$ cat config.mk
export PLATFORM = asap7
export DESIGN_NAME = m_dbus_ctrl_flat
export DESIGN_NICKNAME = d
export VERILOG_FILES = /design/src/rtl/m_dbus_ctrl_if.sv /design/src/rtl/m_dbus_ctrl.sv /design/src/flat_wrapper.sv
export SDC_FILE = /design/constraint.sdc
export NUM_CORES = 1
export LEC_CHECK = 0
export BUFFER_PORTS_ARGS = -buffer_cell BUFx2_ASAP7_75t_R
export CORE_ASPECT_RATIO = 0.8
export CORE_MARGIN = 2.5
export CORE_UTILIZATION = 49
export CORNER = BC
export DETAILED_ROUTE_END_ITERATION = 10
export GPL_TIMING_DRIVEN = 0
export MAX_ROUTING_LAYER = M5
export PLACE_DENSITY_LB_ADDON = 0.12
export SYNTH_ARGS = -nofsm -noshare
export SYNTH_HDL_FRONTEND = slang
export SYNTH_SLANG_ARGS = --single-unit
$ cat constraint.sdc
# times in ps, capacitances in fF
create_clock -name clk -period 180 [get_ports clk]
set_input_delay 9 -clock clk [delete_from_list [all_inputs] [get_ports clk]]
set_output_delay 9 -clock clk [all_outputs]
set_load 0.5 [all_outputs]
$ cat src/rtl/m_dbus_ctrl_if.sv
// Memory-side request/response bus of the data-bus controller.
// One request in flight; response is a single-cycle valid pulse.
interface m_dbus_ctrl_if #(
    parameter int ADDR_W = 32,
    parameter int DATA_W = 32
);
    logic                  mem_req_valid;
    logic                  mem_req_ready;
    logic                  mem_we;
    logic [ADDR_W-1:0]     mem_addr;
    logic [DATA_W/8-1:0]   mem_be;
    logic [DATA_W-1:0]     mem_wdata;
    logic                  mem_rsp_valid;
    logic [DATA_W-1:0]     mem_rdata;
    logic                  mem_rsp_err;

    modport master (
        output mem_req_valid, mem_we, mem_addr, mem_be, mem_wdata,
        input  mem_req_ready, mem_rsp_valid, mem_rdata, mem_rsp_err
    );

    modport slave (
        input  mem_req_valid, mem_we, mem_addr, mem_be, mem_wdata,
        output mem_req_ready, mem_rsp_valid, mem_rdata, mem_rsp_err
    );
endinterface

$ cat src/rtl/m_dbus_ctrl.sv
// Data-bus controller: turns held LSU load/store/flush requests
// into one outstanding valid/ready memory transaction with an ack.
module m_dbus_ctrl #(
    parameter int ADDR_W = 32,
    parameter int DATA_W = 32
) (
    input  logic                clk,
    input  logic                rst_n,
    input  logic                lsu2dbus_ld_req,
    input  logic                lsu2dbus_st_req,
    input  logic [ADDR_W-1:0]   dbus_addr,
    input  logic [DATA_W/8-1:0] lsu2dbus_byte_enable,
    input  logic [DATA_W-1:0]   lsu2dbus_W_data,
    input  logic                dcache_flush,
    input  logic                lsu_flush,
    output logic                dbus_ack,
    output logic [DATA_W-1:0]   dbus_rdata,
    output logic                dbus_err,
    m_dbus_ctrl_if.master       mem
);
    localparam int BE_W = DATA_W / 8;

    typedef enum logic [2:0] {
        IDLE,
        REQ,
        RESP,
        DRAIN,
        ACK
    } state_t;

    state_t              state;
    state_t              state_n;
    logic                cap;
    logic                rd_ld;
    logic                err_d;
    logic                err_q;
    logic                we_q;
    logic [ADDR_W-1:0]   addr_q;
    logic [BE_W-1:0]     be_q;
    logic [DATA_W-1:0]   wdata_q;
    logic [DATA_W-1:0]   rdata_q;

    // Next-state and capture strobes; a simultaneous ld/st is a store.
    always_comb begin
        state_n = state;
        cap     = 1'b0;
        rd_ld   = 1'b0;
        err_d   = 1'b0;
        unique case (state)
            IDLE: begin
                if (!lsu_flush) begin
                    if (lsu2dbus_st_req || lsu2dbus_ld_req) begin
                        cap     = 1'b1;
                        state_n = REQ;
                    end else if (dcache_flush) begin
                        state_n = ACK;
                    end
                end
            end
            REQ: begin
                if (mem.mem_req_ready) begin
                    state_n = lsu_flush ? DRAIN : RESP;
                end else if (lsu_flush) begin
                    state_n = IDLE;
                end
            end
            RESP: begin
                if (mem.mem_rsp_valid) begin
                    if (lsu_flush) begin
                        state_n = IDLE;
                    end else begin
                        state_n = ACK;
                        err_d   = mem.mem_rsp_err;
                        rd_ld   = !we_q;
                    end
                end else if (lsu_flush) begin
                    state_n = DRAIN;
                end
            end
            DRAIN: begin
                if (mem.mem_rsp_valid) begin
                    state_n = IDLE;
                end
            end
            ACK: begin
                state_n = IDLE;
            end
            default: begin
                state_n = IDLE;
            end
        endcase
    end

    // State, request payload, error flag and load data registers.
    always_ff @(posedge clk or negedge rst_n) begin
        if (!rst_n) begin
            state   <= IDLE;
            err_q   <= 1'b0;
            we_q    <= 1'b0;
            addr_q  <= '0;
            be_q    <= '0;
            wdata_q <= '0;
            rdata_q <= '0;
        end else begin
            state <= state_n;
            err_q <= err_d;
            if (cap) begin
                we_q    <= lsu2dbus_st_req;
                addr_q  <= {dbus_addr[ADDR_W-1:2], 2'b00};
                be_q    <= lsu2dbus_st_req ? lsu2dbus_byte_enable
                                           : {BE_W{1'b1}};
                wdata_q <= lsu2dbus_W_data;
            end
            if (rd_ld) begin
                rdata_q <= mem.mem_rsp_err ? '0 : mem.mem_rdata;
            end
        end
    end

    // Protocol checks on the LSU and memory sides.
    always_ff @(posedge clk) begin
        if (rst_n && state == IDLE && !lsu_flush) begin
            assert (!(lsu2dbus_ld_req && lsu2dbus_st_req));
        end
        if (rst_n) begin
            assert (!mem.mem_rsp_valid || state == RESP || state == DRAIN);
        end
    end

    assign mem.mem_req_valid = (state == REQ);
    assign mem.mem_we        = we_q;
    assign mem.mem_addr      = addr_q;
    assign mem.mem_be        = be_q;
    assign mem.mem_wdata     = wdata_q;
    assign dbus_ack          = (state == ACK);
    assign dbus_err          = err_q;
    assign dbus_rdata        = rdata_q;
endmodule

$ cat src/flat_wrapper.sv
// flat-port wrapper written by rule: the top's interface ports become plain ports
module m_dbus_ctrl_flat 
#(
    parameter int ADDR_W = 32,
    parameter int DATA_W = 32
)
  (clk, rst_n, lsu2dbus_ld_req, lsu2dbus_st_req, dbus_addr, lsu2dbus_byte_enable, lsu2dbus_W_data, dcache_flush, lsu_flush, dbus_ack, dbus_rdata, dbus_err, mem_mem_req_valid, mem_mem_we, mem_mem_addr, mem_mem_be, mem_mem_wdata, mem_mem_req_ready, mem_mem_rsp_valid, mem_mem_rdata, mem_mem_rsp_err);
  m_dbus_ctrl_if #(.ADDR_W(ADDR_W), .DATA_W(DATA_W)) mem_i ();
  input  logic clk;
  input  logic rst_n;
  input  logic lsu2dbus_ld_req;
  input  logic lsu2dbus_st_req;
  input  logic [ADDR_W-1:0] dbus_addr;
  input  logic [DATA_W/8-1:0] lsu2dbus_byte_enable;
  input  logic [DATA_W-1:0] lsu2dbus_W_data;
  input  logic dcache_flush;
  input  logic lsu_flush;
  output logic dbus_ack;
  output logic [DATA_W-1:0] dbus_rdata;
  output logic dbus_err;
  output wire logic [$bits(mem_i.mem_req_valid)-1:0] mem_mem_req_valid;
  output wire logic [$bits(mem_i.mem_we)-1:0] mem_mem_we;
  output wire logic [$bits(mem_i.mem_addr)-1:0] mem_mem_addr;
  output wire logic [$bits(mem_i.mem_be)-1:0] mem_mem_be;
  output wire logic [$bits(mem_i.mem_wdata)-1:0] mem_mem_wdata;
  input wire logic [$bits(mem_i.mem_req_ready)-1:0] mem_mem_req_ready;
  input wire logic [$bits(mem_i.mem_rsp_valid)-1:0] mem_mem_rsp_valid;
  input wire logic [$bits(mem_i.mem_rdata)-1:0] mem_mem_rdata;
  input wire logic [$bits(mem_i.mem_rsp_err)-1:0] mem_mem_rsp_err;
  assign mem_mem_req_valid = mem_i.mem_req_valid;
  assign mem_mem_we = mem_i.mem_we;
  assign mem_mem_addr = mem_i.mem_addr;
  assign mem_mem_be = mem_i.mem_be;
  assign mem_mem_wdata = mem_i.mem_wdata;
  assign mem_i.mem_req_ready = mem_mem_req_ready;
  assign mem_i.mem_rsp_valid = mem_mem_rsp_valid;
  assign mem_i.mem_rdata = mem_mem_rdata;
  assign mem_i.mem_rsp_err = mem_mem_rsp_err;
  m_dbus_ctrl #(.ADDR_W(ADDR_W), .DATA_W(DATA_W)) u_core (.clk(clk), .rst_n(rst_n), .lsu2dbus_ld_req(lsu2dbus_ld_req), .lsu2dbus_st_req(lsu2dbus_st_req), .dbus_addr(dbus_addr), .lsu2dbus_byte_enable(lsu2dbus_byte_enable), .lsu2dbus_W_data(lsu2dbus_W_data), .dcache_flush(dcache_flush), .lsu_flush(lsu_flush), .dbus_ack(dbus_ack), .dbus_rdata(dbus_rdata), .dbus_err(dbus_err), .mem(mem_i));
endmodule
$ cat asap7_excerpts/config.mk
# From asap7/config.mk (excerpt)
# A value set with ?= is a default, which the design's own settings replace.
export DONT_USE_CELLS          = *x1p*_ASAP7* *xp*_ASAP7*
export DONT_USE_CELLS          += SDF* ICG*
export IO_PLACER_H             ?= M4
export IO_PLACER_V             ?= M5
export MIN_ROUTING_LAYER       ?= M2
export MIN_CLK_ROUTING_LAYER   ?= M4
export MAX_ROUTING_LAYER       ?= M7
$ cat asap7_excerpts/tech.lef
# From asap7/lef/asap7_tech_1x_201209.lef (excerpt)
LAYER M2
  TYPE ROUTING ;
  DIRECTION HORIZONTAL ;
  WIDTH 0.018 ;
  PITCH 0.045 0.036 ;
END M2
LAYER M3
  TYPE ROUTING ;
  DIRECTION VERTICAL ;
  PITCH 0.036 ;
  WIDTH 0.018 ;
END M3
LAYER M4
  TYPE ROUTING ;
  DIRECTION HORIZONTAL ;
  PITCH 0.048 ;
  WIDTH 0.024 ;
END M4
LAYER M5
  TYPE ROUTING ;
  DIRECTION VERTICAL ;
  PITCH 0.048 ;
  WIDTH 0.024 ;
END M5
LAYER M6
  TYPE ROUTING ;
  DIRECTION HORIZONTAL ;
  PITCH 0.064 ;
  WIDTH 0.032 ;
END M6
LAYER M7
  TYPE ROUTING ;
  DIRECTION VERTICAL ;
  PITCH 0.064 ;
  WIDTH 0.032 ;
  TYPE ROUTING ;
  DIRECTION VERTICAL ;
END M7
# From asap7/lef/asap7sc7p5t_28_R_1x_220121a.lef (excerpt)
SITE asap7sc7p5t
  CLASS CORE ;
  SIZE 0.054 BY 0.270 ;
END asap7sc7p5t
$ cat asap7_excerpts/setRC.tcl
# From asap7/setRC.tcl (excerpt)
# kohm/um and fF/um, for estimates until the routed wires are extracted.
set_layer_rc -layer M2 -resistance 4.62311E-02 -capacitance 1.84542E-01
set_layer_rc -layer M3 -resistance 3.63251E-02 -capacitance 1.53955E-01
set_layer_rc -layer M4 -resistance 2.03083E-02 -capacitance 1.89434E-01
set_layer_rc -layer M5 -resistance 1.93005E-02 -capacitance 1.71593E-01
set_layer_rc -layer M6 -resistance 1.18619E-02 -capacitance 1.76146E-01
set_layer_rc -layer M7 -resistance 1.25311E-02 -capacitance 1.47030E-01
set_wire_rc -signal -resistance 3.23151E-02 -capacitance 1.73323E-01
set_wire_rc -clock -resistance 5.13971E-02 -capacitance 1.44549E-01
$ cat asap7_excerpts/cells.lib
/* Excerpt of the cell library that the flow read, with its values unchanged. Cells: for some kinds
   of gate, the type with the most instances after synthesis of run 1. Some cells of the worst setup
   path after synthesis of run 1 are included. Some of that path's arcs have their delay table, in
   full. Where several tables fit an arc's edges, the slowest sets its delay; tables that set no
   delay on this path are left out. All files have the units and conditions of the first. Other
   cells, attributes and tables are omitted. */
/* asap7/lib/NLDM/asap7sc7p5t_AO_RVT_FF_nldm_211120.lib.gz */
library (asap7sc7p5t_AO_RVT_FF_nldm_211120) {
  delay_model : table_lookup;
  capacitive_load_unit (1,ff);
  leakage_power_unit : "1pW";
  time_unit : "1ps";
  voltage_unit : "1V";
  nom_temperature : 0;
  nom_voltage : 0.77;
  operating_conditions (PVT_0P77V_0C) {
    process : 1;
    temperature : 0;
    voltage : 0.77;
  }
  lu_table_template (delay_template_7x7_x1) {
    variable_1 : input_net_transition;
    variable_2 : total_output_net_capacitance;
  }
  cell (AO21x2_ASAP7_75t_R) {
    area : 0.10206;
    pin (Y) {
      direction : output;
      function : "(A1 * A2) + (B)";
      max_capacitance : 92.16;
      timing () {
        related_pin : "B";
        timing_sense : positive_unate;
        timing_type : combinational;
        when : "(!A1 * A2)";
        cell_rise (delay_template_7x7_x1) {
          index_1 ("5, 10, 20, 40, 80, 160, 320");
          index_2 ("1.44, 2.88, 5.76, 11.52, 23.04, 46.08, 92.16");
          values ( \
            "11.8225, 14.0856, 18.1421, 25.875, 41.1293, 71.5359, 132.269", \
            "13.3961, 15.6574, 19.7166, 27.4601, 42.7185, 73.1292, 133.864", \
            "15.9764, 18.2653, 22.3374, 30.0745, 45.3483, 75.7634, 136.507", \
            "19.4953, 21.8314, 25.9568, 33.7272, 49.038, 79.4501, 140.198", \
            "23.9711, 26.4113, 30.6222, 38.3914, 53.7344, 84.267, 144.957", \
            "29.3924, 32.0813, 36.4641, 44.2767, 59.5077, 89.9553, 150.651", \
            "35.201, 38.3243, 43.0847, 51.0984, 66.3452, 96.8847, 157.531" \
          );
        }
      }
    }
    pin (A1) {
      direction : input;
      capacitance : 0.619635;
      rise_capacitance : 0.619635;
      fall_capacitance : 0.612907;
    }
    pin (A2) {
      direction : input;
      capacitance : 0.635558;
      rise_capacitance : 0.635482;
      fall_capacitance : 0.635558;
    }
    pin (B) {
      direction : input;
      capacitance : 0.635811;
      rise_capacitance : 0.628616;
      fall_capacitance : 0.635811;
    }
  }
}
/* asap7/lib/NLDM/asap7sc7p5t_INVBUF_RVT_FF_nldm_220122.lib.gz */
library (asap7sc7p5t_INVBUF_RVT_FF_nldm_211120) {
  cell (INVx1_ASAP7_75t_R) {
    area : 0.04374;
    leakage_power () {
      value : 32.6162;
    }
    pin (Y) {
      direction : output;
      function : "!A";
      max_capacitance : 46.08;
    }
    pin (A) {
      direction : input;
      capacitance : 0.683716;
      rise_capacitance : 0.683678;
      fall_capacitance : 0.683716;
    }
  }
}
/* asap7/lib/NLDM/asap7sc7p5t_SIMPLE_RVT_FF_nldm_211120.lib.gz */
library (asap7sc7p5t_SIMPLE_RVT_FF_nldm_250407) {
  lu_table_template (delay_template_7x7) {
    variable_1 : input_net_transition;
    variable_2 : total_output_net_capacitance;
  }
  cell (AND2x4_ASAP7_75t_R) {
    area : 0.1458;
    pin (Y) {
      direction : output;
      function : "(A * B)";
      max_capacitance : 184.32;
      timing () {
        related_pin : "B";
        timing_sense : positive_unate;
        timing_type : combinational;
        cell_rise (delay_template_7x7) {
          index_1 ("5, 10, 20, 40, 80, 160, 320");
          index_2 ("2.88, 5.76, 11.52, 23.04, 46.08, 92.16, 184.32");
          values ( \
            "14.0492, 16.5452, 20.8609, 28.7808, 44.1583, 74.7182, 135.736", \
            "15.5063, 17.9984, 22.314, 30.2444, 45.6274, 76.1916, 137.231", \
            "18.0845, 20.5913, 24.9055, 32.8447, 48.2361, 78.8027, 139.829", \
            "21.4356, 23.9774, 28.3677, 36.4382, 51.8432, 82.4045, 143.436", \
            "25.8018, 28.368, 32.7724, 40.7737, 56.2754, 86.9663, 148", \
            "31.0228, 33.8, 38.2879, 46.2863, 61.7711, 92.3017, 153.415", \
            "36.722, 39.8837, 44.7788, 52.8986, 68.2832, 98.8478, 159.849" \
          );
        }
      }
    }
    pin (A) {
      direction : input;
      capacitance : 1.12829;
      rise_capacitance : 1.12829;
      fall_capacitance : 1.10568;
    }
    pin (B) {
      direction : input;
      capacitance : 1.0873;
      rise_capacitance : 1.08537;
      fall_capacitance : 1.0873;
    }
  }
  cell (AND3x1_ASAP7_75t_R) {
    area : 0.08748;
    cell_leakage_power : 64.4823;
    leakage_power () {
      value : 64.4823;
    }
    pin (Y) {
      direction : output;
      function : "(A * B * C)";
      max_capacitance : 46.08;
    }
    pin (A) {
      direction : input;
      capacitance : 0.653322;
      rise_capacitance : 0.652422;
      fall_capacitance : 0.653322;
    }
    pin (B) {
      direction : input;
      capacitance : 0.612447;
      rise_capacitance : 0.612447;
      fall_capacitance : 0.601276;
    }
    pin (C) {
      direction : input;
      capacitance : 0.645417;
      rise_capacitance : 0.645417;
      fall_capacitance : 0.633478;
    }
  }
}
/* asap7/lib/NLDM/asap7sc7p5t_SEQ_RVT_FF_nldm_220123.lib */
library (asap7sc7p5t_SEQ_RVT_FF_nldm_220123) {
  cell (DFFASRHQNx1_ASAP7_75t_R) {
    area : 0.37908;
    leakage_power () {
      value : 190.671;
    }
    pin (QN) {
      direction : output;
      function : "IQN";
      max_capacitance : 46.08;
    }
    pin (CLK) {
      direction : input;
      capacitance : 0.503152;
      rise_capacitance : 0.503152;
      fall_capacitance : 0.502958;
    }
    pin (D) {
      direction : input;
      capacitance : 0.623429;
      rise_capacitance : 0.623429;
      fall_capacitance : 0.620511;
    }
    pin (RESETN) {
      direction : input;
      capacitance : 0.802909;
      rise_capacitance : 0.802909;
      fall_capacitance : 0.800303;
    }
    pin (SETN) {
      direction : input;
      capacitance : 1.16446;
      rise_capacitance : 1.16211;
      fall_capacitance : 1.16446;
    }
    ff (IQN,IQNN) {
      clear : "!SETN";
      clocked_on : "CLK";
      next_state : "!D";
      preset : "!RESETN";
    }
  }
}
# Word level (Yosys, flattened, before mapping)
# Cells that the tools add are included.
# classes
eq_ne	9
muxes	22
reduce_logical	4
# ops
cell	n
2-to-1 mux 32 bit	1
2-to-1 mux 3 bit	9
case mux 3 bit (4 select lines)	1
2-to-1 mux 1 bit	10
== test 3 x 2 -> 1 bit, second input constant	2
!= test 3 x 2 -> 1 bit, second input constant	2
AND reduction 5 bit	1
2-to-1 mux 4 bit	1
!= test 2 bit, second input constant	2
== test 3 x 1 -> 1 bit, second input constant	1
== test 3 bit, second input constant	1
logical NOT 3 bit	1
!= test 3 bit, second input constant	1
logical NOT 1 bit	1
logical OR 1 bit	1
# word_totals
regBits	103
out_inout_bits	104

# Logic depth before layout (Yosys ltp)
# Gate-level depths: netlist of run 1.
# depth
ltp_word	4
depth_mapped	6

# Worst setup path before layout of run 1
# No wires, ideal clock.
# synth_path
path_kind	register to register
startpoint	reg u_core.state[0]
endpoint	reg u_core.rdata_q[1] (netlist: u_core.dbus_rdata[1])
setup_time_ps	14.6
t_arrival_ps	159.3
t_required_ps	165.4
slack_ps	6.1
stages_incl_launch_ff	6
n_path_buf	1
period_less_slack_ps	173.9
path_cell_list	DFFASRHQNx1 -> AND2x4 -> AND5x2 -> BUFx6f -> AND3x1 -> AO21x2
# synth_via
elab_chain_cells	2
# synth_rtl
element	line_no	text
start: declaration	m_dbus_ctrl.sv:31	state_t state;
start signal: assignment	m_dbus_ctrl.sv:105	state <= state_n;
== test 3 x 2 -> 1 bit	m_dbus_ctrl.sv:49	unique case (state)
2-to-1 mux 1 bit	m_dbus_ctrl.sv:49	
end signal: assignment	m_dbus_ctrl.sv:115	rdata_q <= mem.mem_rsp_err ? '0 : mem.mem_rdata;
end: declaration	m_dbus_ctrl.sv:41	logic [DATA_W-1:0] rdata_q;
# No other way between the ends.
# A chain may end at the register's enable or synchronous reset.

# Final worst setup path of run 1
# layout_path
startpoint	reg u_core.state[2]
endpoint	reg u_core.state[0]
# layout_via
elab_chain_cells	3
word_cells_on_any_way	11
# layout_rtl
element	line_no
== test 3 x 2 -> 1 bit, or another cell as far along	m_dbus_ctrl.sv:49
!= test 3 bit (no line), or another cell as far along	--
AND reduction 5 bit (no line)	--
# Parallel ways exist; a longest one is shown, timed or not.

# Use of the excerpt's cells after synthesis of run 1
# synth_cells_by_type
lib_cell	n	area_um2
INVx1	107	4.680
DFFASRHQNx1	103	39.045
AND3x1	97	8.486
AO21x2	50	5.103
AND2x4	1	0.146
types not in the excerpt (21)	117	11.431
total	475	68.890

# Cell delays on the worst setup path before layout of run 1
# No wires, ideal clock.
# synth_path_start
path_kind	register to register
launch_clk_at_ps	0.0
# synth_arcs
lib_cell	arc	edges	input_transition_ps	fanout	output_load_fF	cell_delay_ps
DFFASRHQNx1	CLK -> QN	rise -> rise	0.0	8	5.95	55.0
AND2x4	B -> Y	rise -> rise	44.9	3	2.23	21.4
AND5x2	E -> Y	rise -> rise	8.4	5	5.29	35.7
BUFx6f	A -> Y	rise -> rise	23.4	10	6.45	17.9
AND3x1	C -> Y	rise -> rise	10.3	1	0.63	17.5
AO21x2	B -> Y	rise -> rise	8.8	1	0.62	11.8
# synth_path_end
t_arrival_ps	159.3
t_required_ps	165.4
slack_ps	6.1

==> run metrics, run 1 <==
status finished with violations; violated checks negative setup slack; die height 15.6 microns; Post-Syn Instances 475; Non-Filler Instances 1121; post-DR vias/cell 6.20; Area Growth Syn to Fin 62.2%; Layout Skew 2.88 ps; HPWL after DPL 1.60 mm; critical path arrival 219 ps; IO Port Bufs around 210; clock sink count between 100 and 150; DR top layer M5; Place WS -4.70 ps; CTS tree built; Worst-path clk slew between 20 and 25 ps; crit start category flip-flop; crit path kind flip-flop to flip-flop; critical path, cell by cell BUFx6f > AND3x4 > BUFx3 > NAND2x1 > OA211x2 > AO21x1 > OA21x2; cell family with most CP delay compound AO/OA/AOI/OAI gates; Leak Pwr 56.0 nW; Crit. End Element flip-flop; core area ~140 sq um; I/O pin cnt approximately 210; drt drc 0; worst reg-to-reg setup slack -0.1 ps; Final min period 180 ps; wire length of the first global-routing pass 3.43 mm; Synth cell types 26; maximum vdd drop 12.2 mV; DR iter-0 viols 216; DR vias 6953; post-route ant nets 0; FF+latch count, synth 103; M4 Wirelength ~350 microns; Fmax 5550 MHz; Global Route Usage Sum between 10% and 20%; crit-path max FO 6; post-synthesis sequential area ratio 56.7%; final period utilization 100%; largest net degree at the start of global routing 43; Worst Path Required 219 ps; share of cells above drive strength 1 54.4%; H-tree Lvls 3; WP buf/inv 2; final setup vio count 1; Mapped Area 68.9 sq um; Std-Cell Rows 38; Antenna diodes 0; measured slew at the worst slew-check pin between 80 and 90 ps; M2 wire length 763 microns; fill cell count 562; WL final approximately 2.4 mm; Max clock buf depth 2; pwr/cell area 36500 nW/um^2; hold slack 1.72 ps; syn avg cell area 0.145 sq um; root buffer cell BUFx4; setup slack after layout -0.0961 ps; Die Wd roughly 18 microns; Clock Latency Late Sink 49 ps; area of the multi-input gates between 20 and 25 sq um; Final Hold Fails 0; GP Congestion ~0.6; die area 285 sq um; Slew headroom between 70 and 80%; wire length on M3 about 1.2 mm; RSZ-0062 raised after global routing true; DRT Pass-1 Iters 4; Max-Cap Viols 0; grt total ovfl 0; crit path max-delay cell type DFFASRHQNx1; clock buffers created by TritonCTS 9; critical path's largest stage delay ~44 ps; WL/cell 2.16 microns; DP Cell Count 864; vias in the first global route 6305; fin. max-slew vios 0; HP Class input pin to flip-flop; Final #Nets around 1100; Initial Utilization 51.0%; register area 39.0 sq um; yosys warns 1
[tightest hold or removal path, delay by kind of cell]
kind | cells | cell delay, ps
AO/OA/AOI/OAI | 1 | 13
AND/OR/NAND/NOR | 1 | 10
buffers and inverters | 3 | 35
[where the power goes]
part,internal [W],total [W],switching [W]
clock,0.000290,0.000577,0.000287
sequential,0.00133,0.00145,0.000122
combinational,0.00113,0.00205,0.000923
total,0.00275,0.00408,0.00133
[path summary, 6_finish.rpt]
kind | startpoint | to | depth (start not counted)
setup / recovery | u_core.state[2]$_DFFE_PN0P_ | u_core.state[0]$_DFFE_PN0P_ | 7
hold / removal | lsu2dbus_W_data[6] | u_core.mem.mem_wdata[6]$_DFFE_PN0P_ | 5
setup reg to reg | u_core.state[2]$_DFFE_PN0P_ | u_core.state[0]$_DFFE_PN0P_ | 7
hold reg to reg | u_core.mem.mem_wdata[9]$_DFFE_PN0P_ | u_core.mem.mem_wdata[9]$_DFFE_PN0P_ | 2
max in group asynchronous | rst_n | u_core.dbus_rdata[21]$_DFFE_PN0P_ | 5
min in group asynchronous | rst_n | u_core.mem.mem_addr[24]$_DFFE_PN0P_ | 5
[cells in the mapped netlist (all sizes together)]
master,number,area share (%)
INV,108,6.9
TIEHI,1,0.063
OR3,7,0.89
OR4,2,0.32
AND2,4,0.59
AO33,1,0.21
BUF,32,4.8
AND3,98,13
AND5,1,0.42
NAND2,6,0.85
OA21,6,0.89
AO21,99,14
DFFASRHQN,103,57
AOI21,1,0.17
NOR2,2,0.42
OA211,1,0.17
TIELO,1,0.063
AND4,2,0.30
[timing repair]
item                                    4_1_cts  5_1_grt
setup buffers                                 2        3
gates cloned                                  0        1
hold buffers                                177       58
gates resized for setup                       0        6
endpoints found under the setup margin       59       33
pin swaps                                     0        6
hold endpoints to repair                    138       68
[layer usage]
layer	up-vias	GRT usage [%]
M7	-	-
M6	0	-
M5	0	3.80
M4	125	5.42
M3	690	18.7
M2	3599	18.2
M1	2539	-
[kinds of logic (layout without fill, tap and decap cells)]
family / after synthesis / after routing / synth area share [%]
other: 2 / 105 / 0.127
AOI/OAI and AO/OA: 108 / 108 / 15.1
DFF: 103 / 103 / 56.7
and+or+nand+nor: 122 / 122 / 16.4
buffers and inverters: 140 / 607 / 11.7
[flip-flops by register name, indices dropped and copies added, names as in the netlist]
signal                flops
u_core.mem.mem_be         4
u_core.state              3
u_core.dbus_rdata        32
u_core.mem.mem_we         1
u_core.mem.mem_wdata     32
u_core.mem.mem_addr      30
u_core.dbus_err           1
[through the flow]
| step | TNS [ps] | util [%] | total power [W] | instance area [sq um] |
|---|---|---|---|---|
| after global placement | -39.3 | 67.1 | 0.00325 | 90.8 |
| after global routing | -3.12 | 82.7 | 0.00421 | 112 |
| after floorplan | 0 | - | 0.00261 | 73.4 |
| final | -0.0961 | 82.7 | 0.00408 | 112 |
| after detailed placement | -118 | 67.6 | 0.00328 | 91.4 |
| after CTS | 0 | 79.0 | 0.00396 | 107 |
[area by class of cell]
cell class,instances,area share (%)
plain buffers,32,3.18
inverters,108,4.25
multi-input cells,230,19.5
clock buffers,14,1.76
tie cells,105,4.11
clock inverters,2,0.170
flip-flops and latches,103,34.9
repair buffers,451,30.1
well taps,76,1.98
[cell usage in the layout (no fill, tap or decap), types with 2 or more instances in the layout]
| cell | instances |
|---|---|
| BUFx2 | 455 |
| BUFx3 | 10 |
| NOR2x2 | 2 |
| BUFx8 | 2 |
| AO21x1 | 49 |
| OA21x2 | 6 |
| BUFx4 | 9 |
| NAND2x1 | 4 |
| BUFx16f | 2 |
| AO21x2 | 50 |
| AND3x1 | 97 |
| TIELOx1 | 2 |
| AND2x2 | 3 |
| BUFx12f | 2 |
| TIEHIx1 | 103 |
| DFFASRHQNx1 | 103 |
| BUFx12 | 3 |
| BUFx6f | 14 |
| INVx1 | 107 |
| AND4x1 | 2 |
| NAND2x2 | 2 |
| OR3x1 | 7 |
Note: power is estimated with default switching activity, not from simulation.
==> run 2: changes to the inputs <==
==> constraint.sdc (replaced) <==
# times in ps, capacitances in fF
create_clock -name clk -period 220 [get_ports clk]
set_input_delay 11 -clock clk [delete_from_list [all_inputs] [get_ports clk]]
set_output_delay 11 -clock clk [all_outputs]
set_load 0.5 [all_outputs]
==> run metrics, run 2 (same netlist as run 1, synthesis figures left out) <==
status finished clean; WL final 2.37 mm; pwr/cell area 29800 nW/um^2; HP Class input pin to flip-flop; crit path kind flip-flop to flip-flop; crit path max-delay cell type DFFASRHQNx1; WP buf/inv 1; Worst Hold End u_core.mem.mem_we$_DFFE_PN0P_; clock sink count roughly 100; most frequent cells in the layout 432 x BUFx2, 107 x INVx1, 103 x DFFASRHQNx1, 103 x TIEHIx1, 97 x AND3x1; largest net degree at the start of global routing 43; worst hold stages 4; wire length of the first global-routing pass 3.42 mm; Placed Area 91.4 sq um; Fmax 5270 MHz; CTS tree built; core area 135 sq um; I/O pin cnt 213; final setup vio count 0; Worst R2R Start u_core.state[0]$_DFFE_PN0P_; most common cell after layout, fill and taps aside BUFx2; RSZ-0062 raised after global routing false; CTS Hold Bufs between 150 and 200; Antenna diodes 0; final period utilization 86.3%; Final #Nets 1120; worst reg-to-reg setup slack 30 ps; Clock Latency Late Sink 49 ps; DR vias approximately 6700; vias in the first global route 6288; area of the multi-input gates 21.7 sq um; setup TNS 0 ps; Worst Path Required ~260 ps; post-DR vias/cell 6.18; crit-path max FO 10; crit start category flip-flop; critical path's largest stage delay 64 ps; WL/cell around 2.2 microns; critical path arrival between 200 and 250 ps; maximum vdd drop a little over 10 mV; Leak Pwr 53.7 nW; post_cts resized 0; Std-Cell Rows 38; Worst-path clk slew around 21 ps; Final Hold Fails 0; register area around 40 sq um; cell family with most CP delay simple AND/OR/NAND/NOR gates; Global Route Usage Sum 12.2%; Power Total 0.00325 W; critical path, cell by cell AND2x4 > AND5x2 > BUFx6f > AND3x1 > AO21x2; HPWL after DPL 1.60 mm; clock buffers created by TritonCTS 9; IO Port Bufs 208; Initial Utilization 51.0%; die height 15.6 microns; grt total ovfl 0; root buffer cell BUFx4; R2R Path End u_core.dbus_rdata[28]$_DFFE_PN0P_; drt drc 0; Worst R2R Path Depth 5; Final min period 190 ps; Max-Cap Viols 0; DR iter-0 viols about 220; Die Wd 18.3 microns; share of cells above drive strength 1 between 50 and 60%; cell area after layout 109 sq um; Area Growth Syn to Fin 58.3%; fin. max-slew vios 0; GP Congestion slightly above 0.6; Crit. End Element flip-flop; Slew headroom 67.9%; die area 285 sq um; Layout Skew 2.70 ps; post-route ant nets 0; measured slew at the worst slew-check pin between 100 and 150 ps; DRT Pass-1 Iters 4; hold_sp lsu_flush; Max clock buf depth 2; setup bufs post-CTS 0; H-tree Lvls 3; fill cell count around 600
[run 2: stage by stage]
step	std cells	setup slack, ps	hold WS, ps	util [%]
floorplan	578	46.1	-5.90	-
global placement	862	37.6	26.9	67.1
detailed placement	864	35.3	26.9	67.6
CTS	1058	31.0	-19.3	78.8
global route	1092	24.3	0.143	80.7
finish	1092	30.1	0.881	80.7
[run 2: worst reg2reg max path: cells and delay by family, from the launching register on]
kind / cells / stage delay [ps]
AND/OR/NAND/NOR: 3 / 81
AO/OA/AOI/OAI: 1 / 12
buffers and inverters: 1 / 21
flip-flops: 1 / 64
[run 2: how the worst max path moves through the flow]
stage                                start                                 to  slack [ps]  cells past startpoint
2_1_floorplan  u_core.state[0]$_DFFE_PN0P_   u_core.dbus_rdata[1]$_DFFE_PN0P_          46                      5
3_3_place_gp   u_core.state[0]$_DFFE_PN0P_  u_core.dbus_rdata[26]$_DFFE_PN0P_          38                      5
3_5_place_dp   u_core.state[0]$_DFFE_PN0P_  u_core.dbus_rdata[25]$_DFFE_PN0P_          35                      5
4_1_cts        u_core.state[0]$_DFFE_PN0P_                  mem_mem_req_valid          31                      3
5_1_grt        u_core.state[0]$_DFFE_PN0P_                  mem_mem_req_valid          24                      3
6_report       u_core.state[0]$_DFFE_PN0P_  u_core.dbus_rdata[28]$_DFFE_PN0P_          30                      5
[run 2: power by group]
group          total (W)  switching, W  internal [W]
clock           0.000471      0.000234      0.000237
sequential       0.00120      0.000111       0.00109
combinational    0.00158      0.000724      0.000858
[run 2: cell type report]
cell class                      instances  share of cell area [%]
Tap cell                               76                    2.03
Timing Repair Buffer                  422                    28.7
Inverter                              108                    4.36
Sequential cell                       103                    35.8
Clock buffer                           14                    1.81
Tie cell                              105                    4.21
Buffer                                 32                    3.05
Multi-Input combinational cell        230                    19.9
Clock inverter                          2                   0.174
[run 2: per-layer routing]
metal | routed length (microns) | part of all wire [%] | track usage (%) | vias up
M7 | 0 | 0 | - | -
M6 | 0 | 0 | - | 0
M1 | - | - | - | 2481
M4 | 347 | 15 | 5.89 | 128
M5 | 160 | 6.8 | 3.98 | 0
M2 | 720 | 30 | 17.7 | 3516
M3 | 1140 | 48 | 18.5 | 623
==> run 3: changes to the inputs <==
--- a/config.mk
+++ b/config.mk
@@ -8,7 +8,7 @@
 export BUFFER_PORTS_ARGS = -buffer_cell BUFx2_ASAP7_75t_R
 export CORE_ASPECT_RATIO = 0.8
 export CORE_MARGIN = 2.5
-export CORE_UTILIZATION = 49
+export CORE_UTILIZATION = 54
 export CORNER = BC
 export DETAILED_ROUTE_END_ITERATION = 10
 export GPL_TIMING_DRIVEN = 0
==> run metrics, run 3 (same netlist as run 1, synthesis figures left out) <==
status finished clean; H-tree Lvls 3; Slew headroom 74.4%; Critical Path Start u_core.state[0]$_DFFE_PN0P_; GP Congestion roughly 0.63; Initial Utilization between 50% and 60%; pwr/cell area 29600 nW/um^2; most frequent cells in the layout 428 x BUFx2, 107 x INVx1, 103 x DFFASRHQNx1, 103 x TIEHIx1, 97 x AND3x1; root buffer cell BUFx4; WL final approximately 2.3 mm; Antenna diodes 0; DRT Pass-1 Iters 4; die area 266 sq um; Global Route Usage Sum 13.2%; Layout Skew around 3.4 ps; DR vias 6754; clock sink count 103; Std-Cell Rows 36; measured slew at the worst slew-check pin between 80 and 90 ps; die height 15.1 microns; Fmax 5170 MHz; area of the multi-input gates roughly 22 sq um; Worst-path clk slew roughly 22 ps; setup TNS 0 ps; Final #Nets about 1100; vias in the first global route 6355; final period utilization 87.9%; crit start category flip-flop; post-route ant nets 0; DR iter-0 viols 173; CTS tree built; drt drc 0; wire length of the first global-routing pass 3.41 mm; final setup vio count 0; RSZ-0062 raised after global routing false; crit-path max FO 10; WL/cell 2.16 microns; Area Growth Syn to Fin 57.2%; DP Cell Count 860; largest net degree at the start of global routing 43; setup slack after layout 26.7 ps; Max clock buf depth 2; fill cell count ~430; clock buffers created by TritonCTS 9; most common cell after layout, fill and taps aside BUFx2; grt M2 use 18.5%; fin. max-slew vios 0; Die Wd between 15 and 20 microns; Final Hold Fails 0; GRT Max-Usage Layer M3; hold_sp lsu2dbus_byte_enable[1]; setup bufs post-CTS 0; critical path arrival 230 ps; Place WS 35.0 ps; grt total ovfl 0; crit path kind flip-flop to flip-flop; share of cells above drive strength 1 52.9%; HPWL after DPL 1.58 mm; Crit. End Element flip-flop; Worst R2R Start u_core.state[0]$_DFFE_PN0P_; post-DR vias/cell 6.23; maximum vdd drop about 9 mV; Max-Cap Viols 0; Final min period 193 ps; I/O pin cnt 213; Worst Path Required 257 ps; Non-Filler Instances 1084; HP Class input pin to flip-flop; IO Port Bufs around 210; core area 122 sq um; Leak Pwr 53.2 nW; GR Util M4 between 5 and 6%; register area 39.0 sq um; M3 usage in global routing approximately a fifth; Clock Latency Late Sink around 49 ps
[run 3: changes by cell type in the layout (fill, tap and decap cells not counted)]
cell / previous run / this run
BUFx2: 432 / 428
INVx3: 1 / 4
BUFx12: 3 / 2
BUFx8: 2 / 1
INVx5: 1 / 0
[run 3: worst paths after layout]
check	to	slack, ps	cells past startpoint
min in group asynchronous	u_core.dbus_rdata[22]$_DFFE_PN0P_	7	5
min reg2reg	u_core.mem.mem_wdata[11]$_DFFE_PN0P_	48	2
min	u_core.mem.mem_be[1]$_DFFE_PN0P_	1	4
max in group asynchronous	u_core.mem.mem_wdata[29]$_DFFE_PN0P_	161	6
max reg2reg	u_core.dbus_rdata[14]$_DFFE_PN0P_	27	5
max	u_core.dbus_rdata[14]$_DFFE_PN0P_	27	5
[run 3: power by group]
| part | internal (W) | leakage (nW) | switching, W |
|---|---|---|---|
| clock network | 0.000190 | 1.51 | 0.000238 |
| logic | 0.000857 | 40.2 | 0.000725 |
| registers | 0.00109 | 11.5 | 0.000111 |
| total | 0.00213 | 53.2 | 0.00107 |
[run 3: worst max-delay path: stages, from the launching register on]
cell and delay (ps):
DFFASRHQNx1 65, AND2x4 23, AND5x2 37, BUFx6f 19, AND3x1 20, AO21x2 13
[run 3: area by class of cell]
cell class | instances | share of cell area [%]
Buffer | 32 | 3.07
Clock buffer | 12 | 1.44
Clock inverter | 4 | 0.283
Inverter | 108 | 4.39
Multi-Input combinational cell | 230 | 20.0
Sequential cell | 103 | 36.0
Tap cell | 72 | 1.94
Tie cell | 105 | 4.24
Timing Repair Buffer | 418 | 28.6
[run 3: metrics by stage]
step	hold WS (ps)	cell area (sq um)	util, %	total power [W]
final	1.02	108	88.6	0.00321
after global placement	26.8	90.7	74.1	0.00265
after floorplan	-5.90	73.4	-	0.00213
after CTS	-17.9	106	86.7	0.00316
after global routing	-0.0344	108	88.6	0.00331
after detailed placement	26.2	91.3	74.7	0.00267
[run 3: per-layer routing]
layer	part of all wire (%)	vias to the layer above	wire, microns
M1	-	2473	-
M2	28	3470	659
M3	50	669	1170
M4	16	142	370
M5	6.1	0	143
M6	0	0	0
M7	0	-	0
[run 3: timing repair]
action | CTS | global route
gates resized for setup | 0 | 0
endpoints found under the hold margin | 126 | 17
hold buffers | 176 | 32
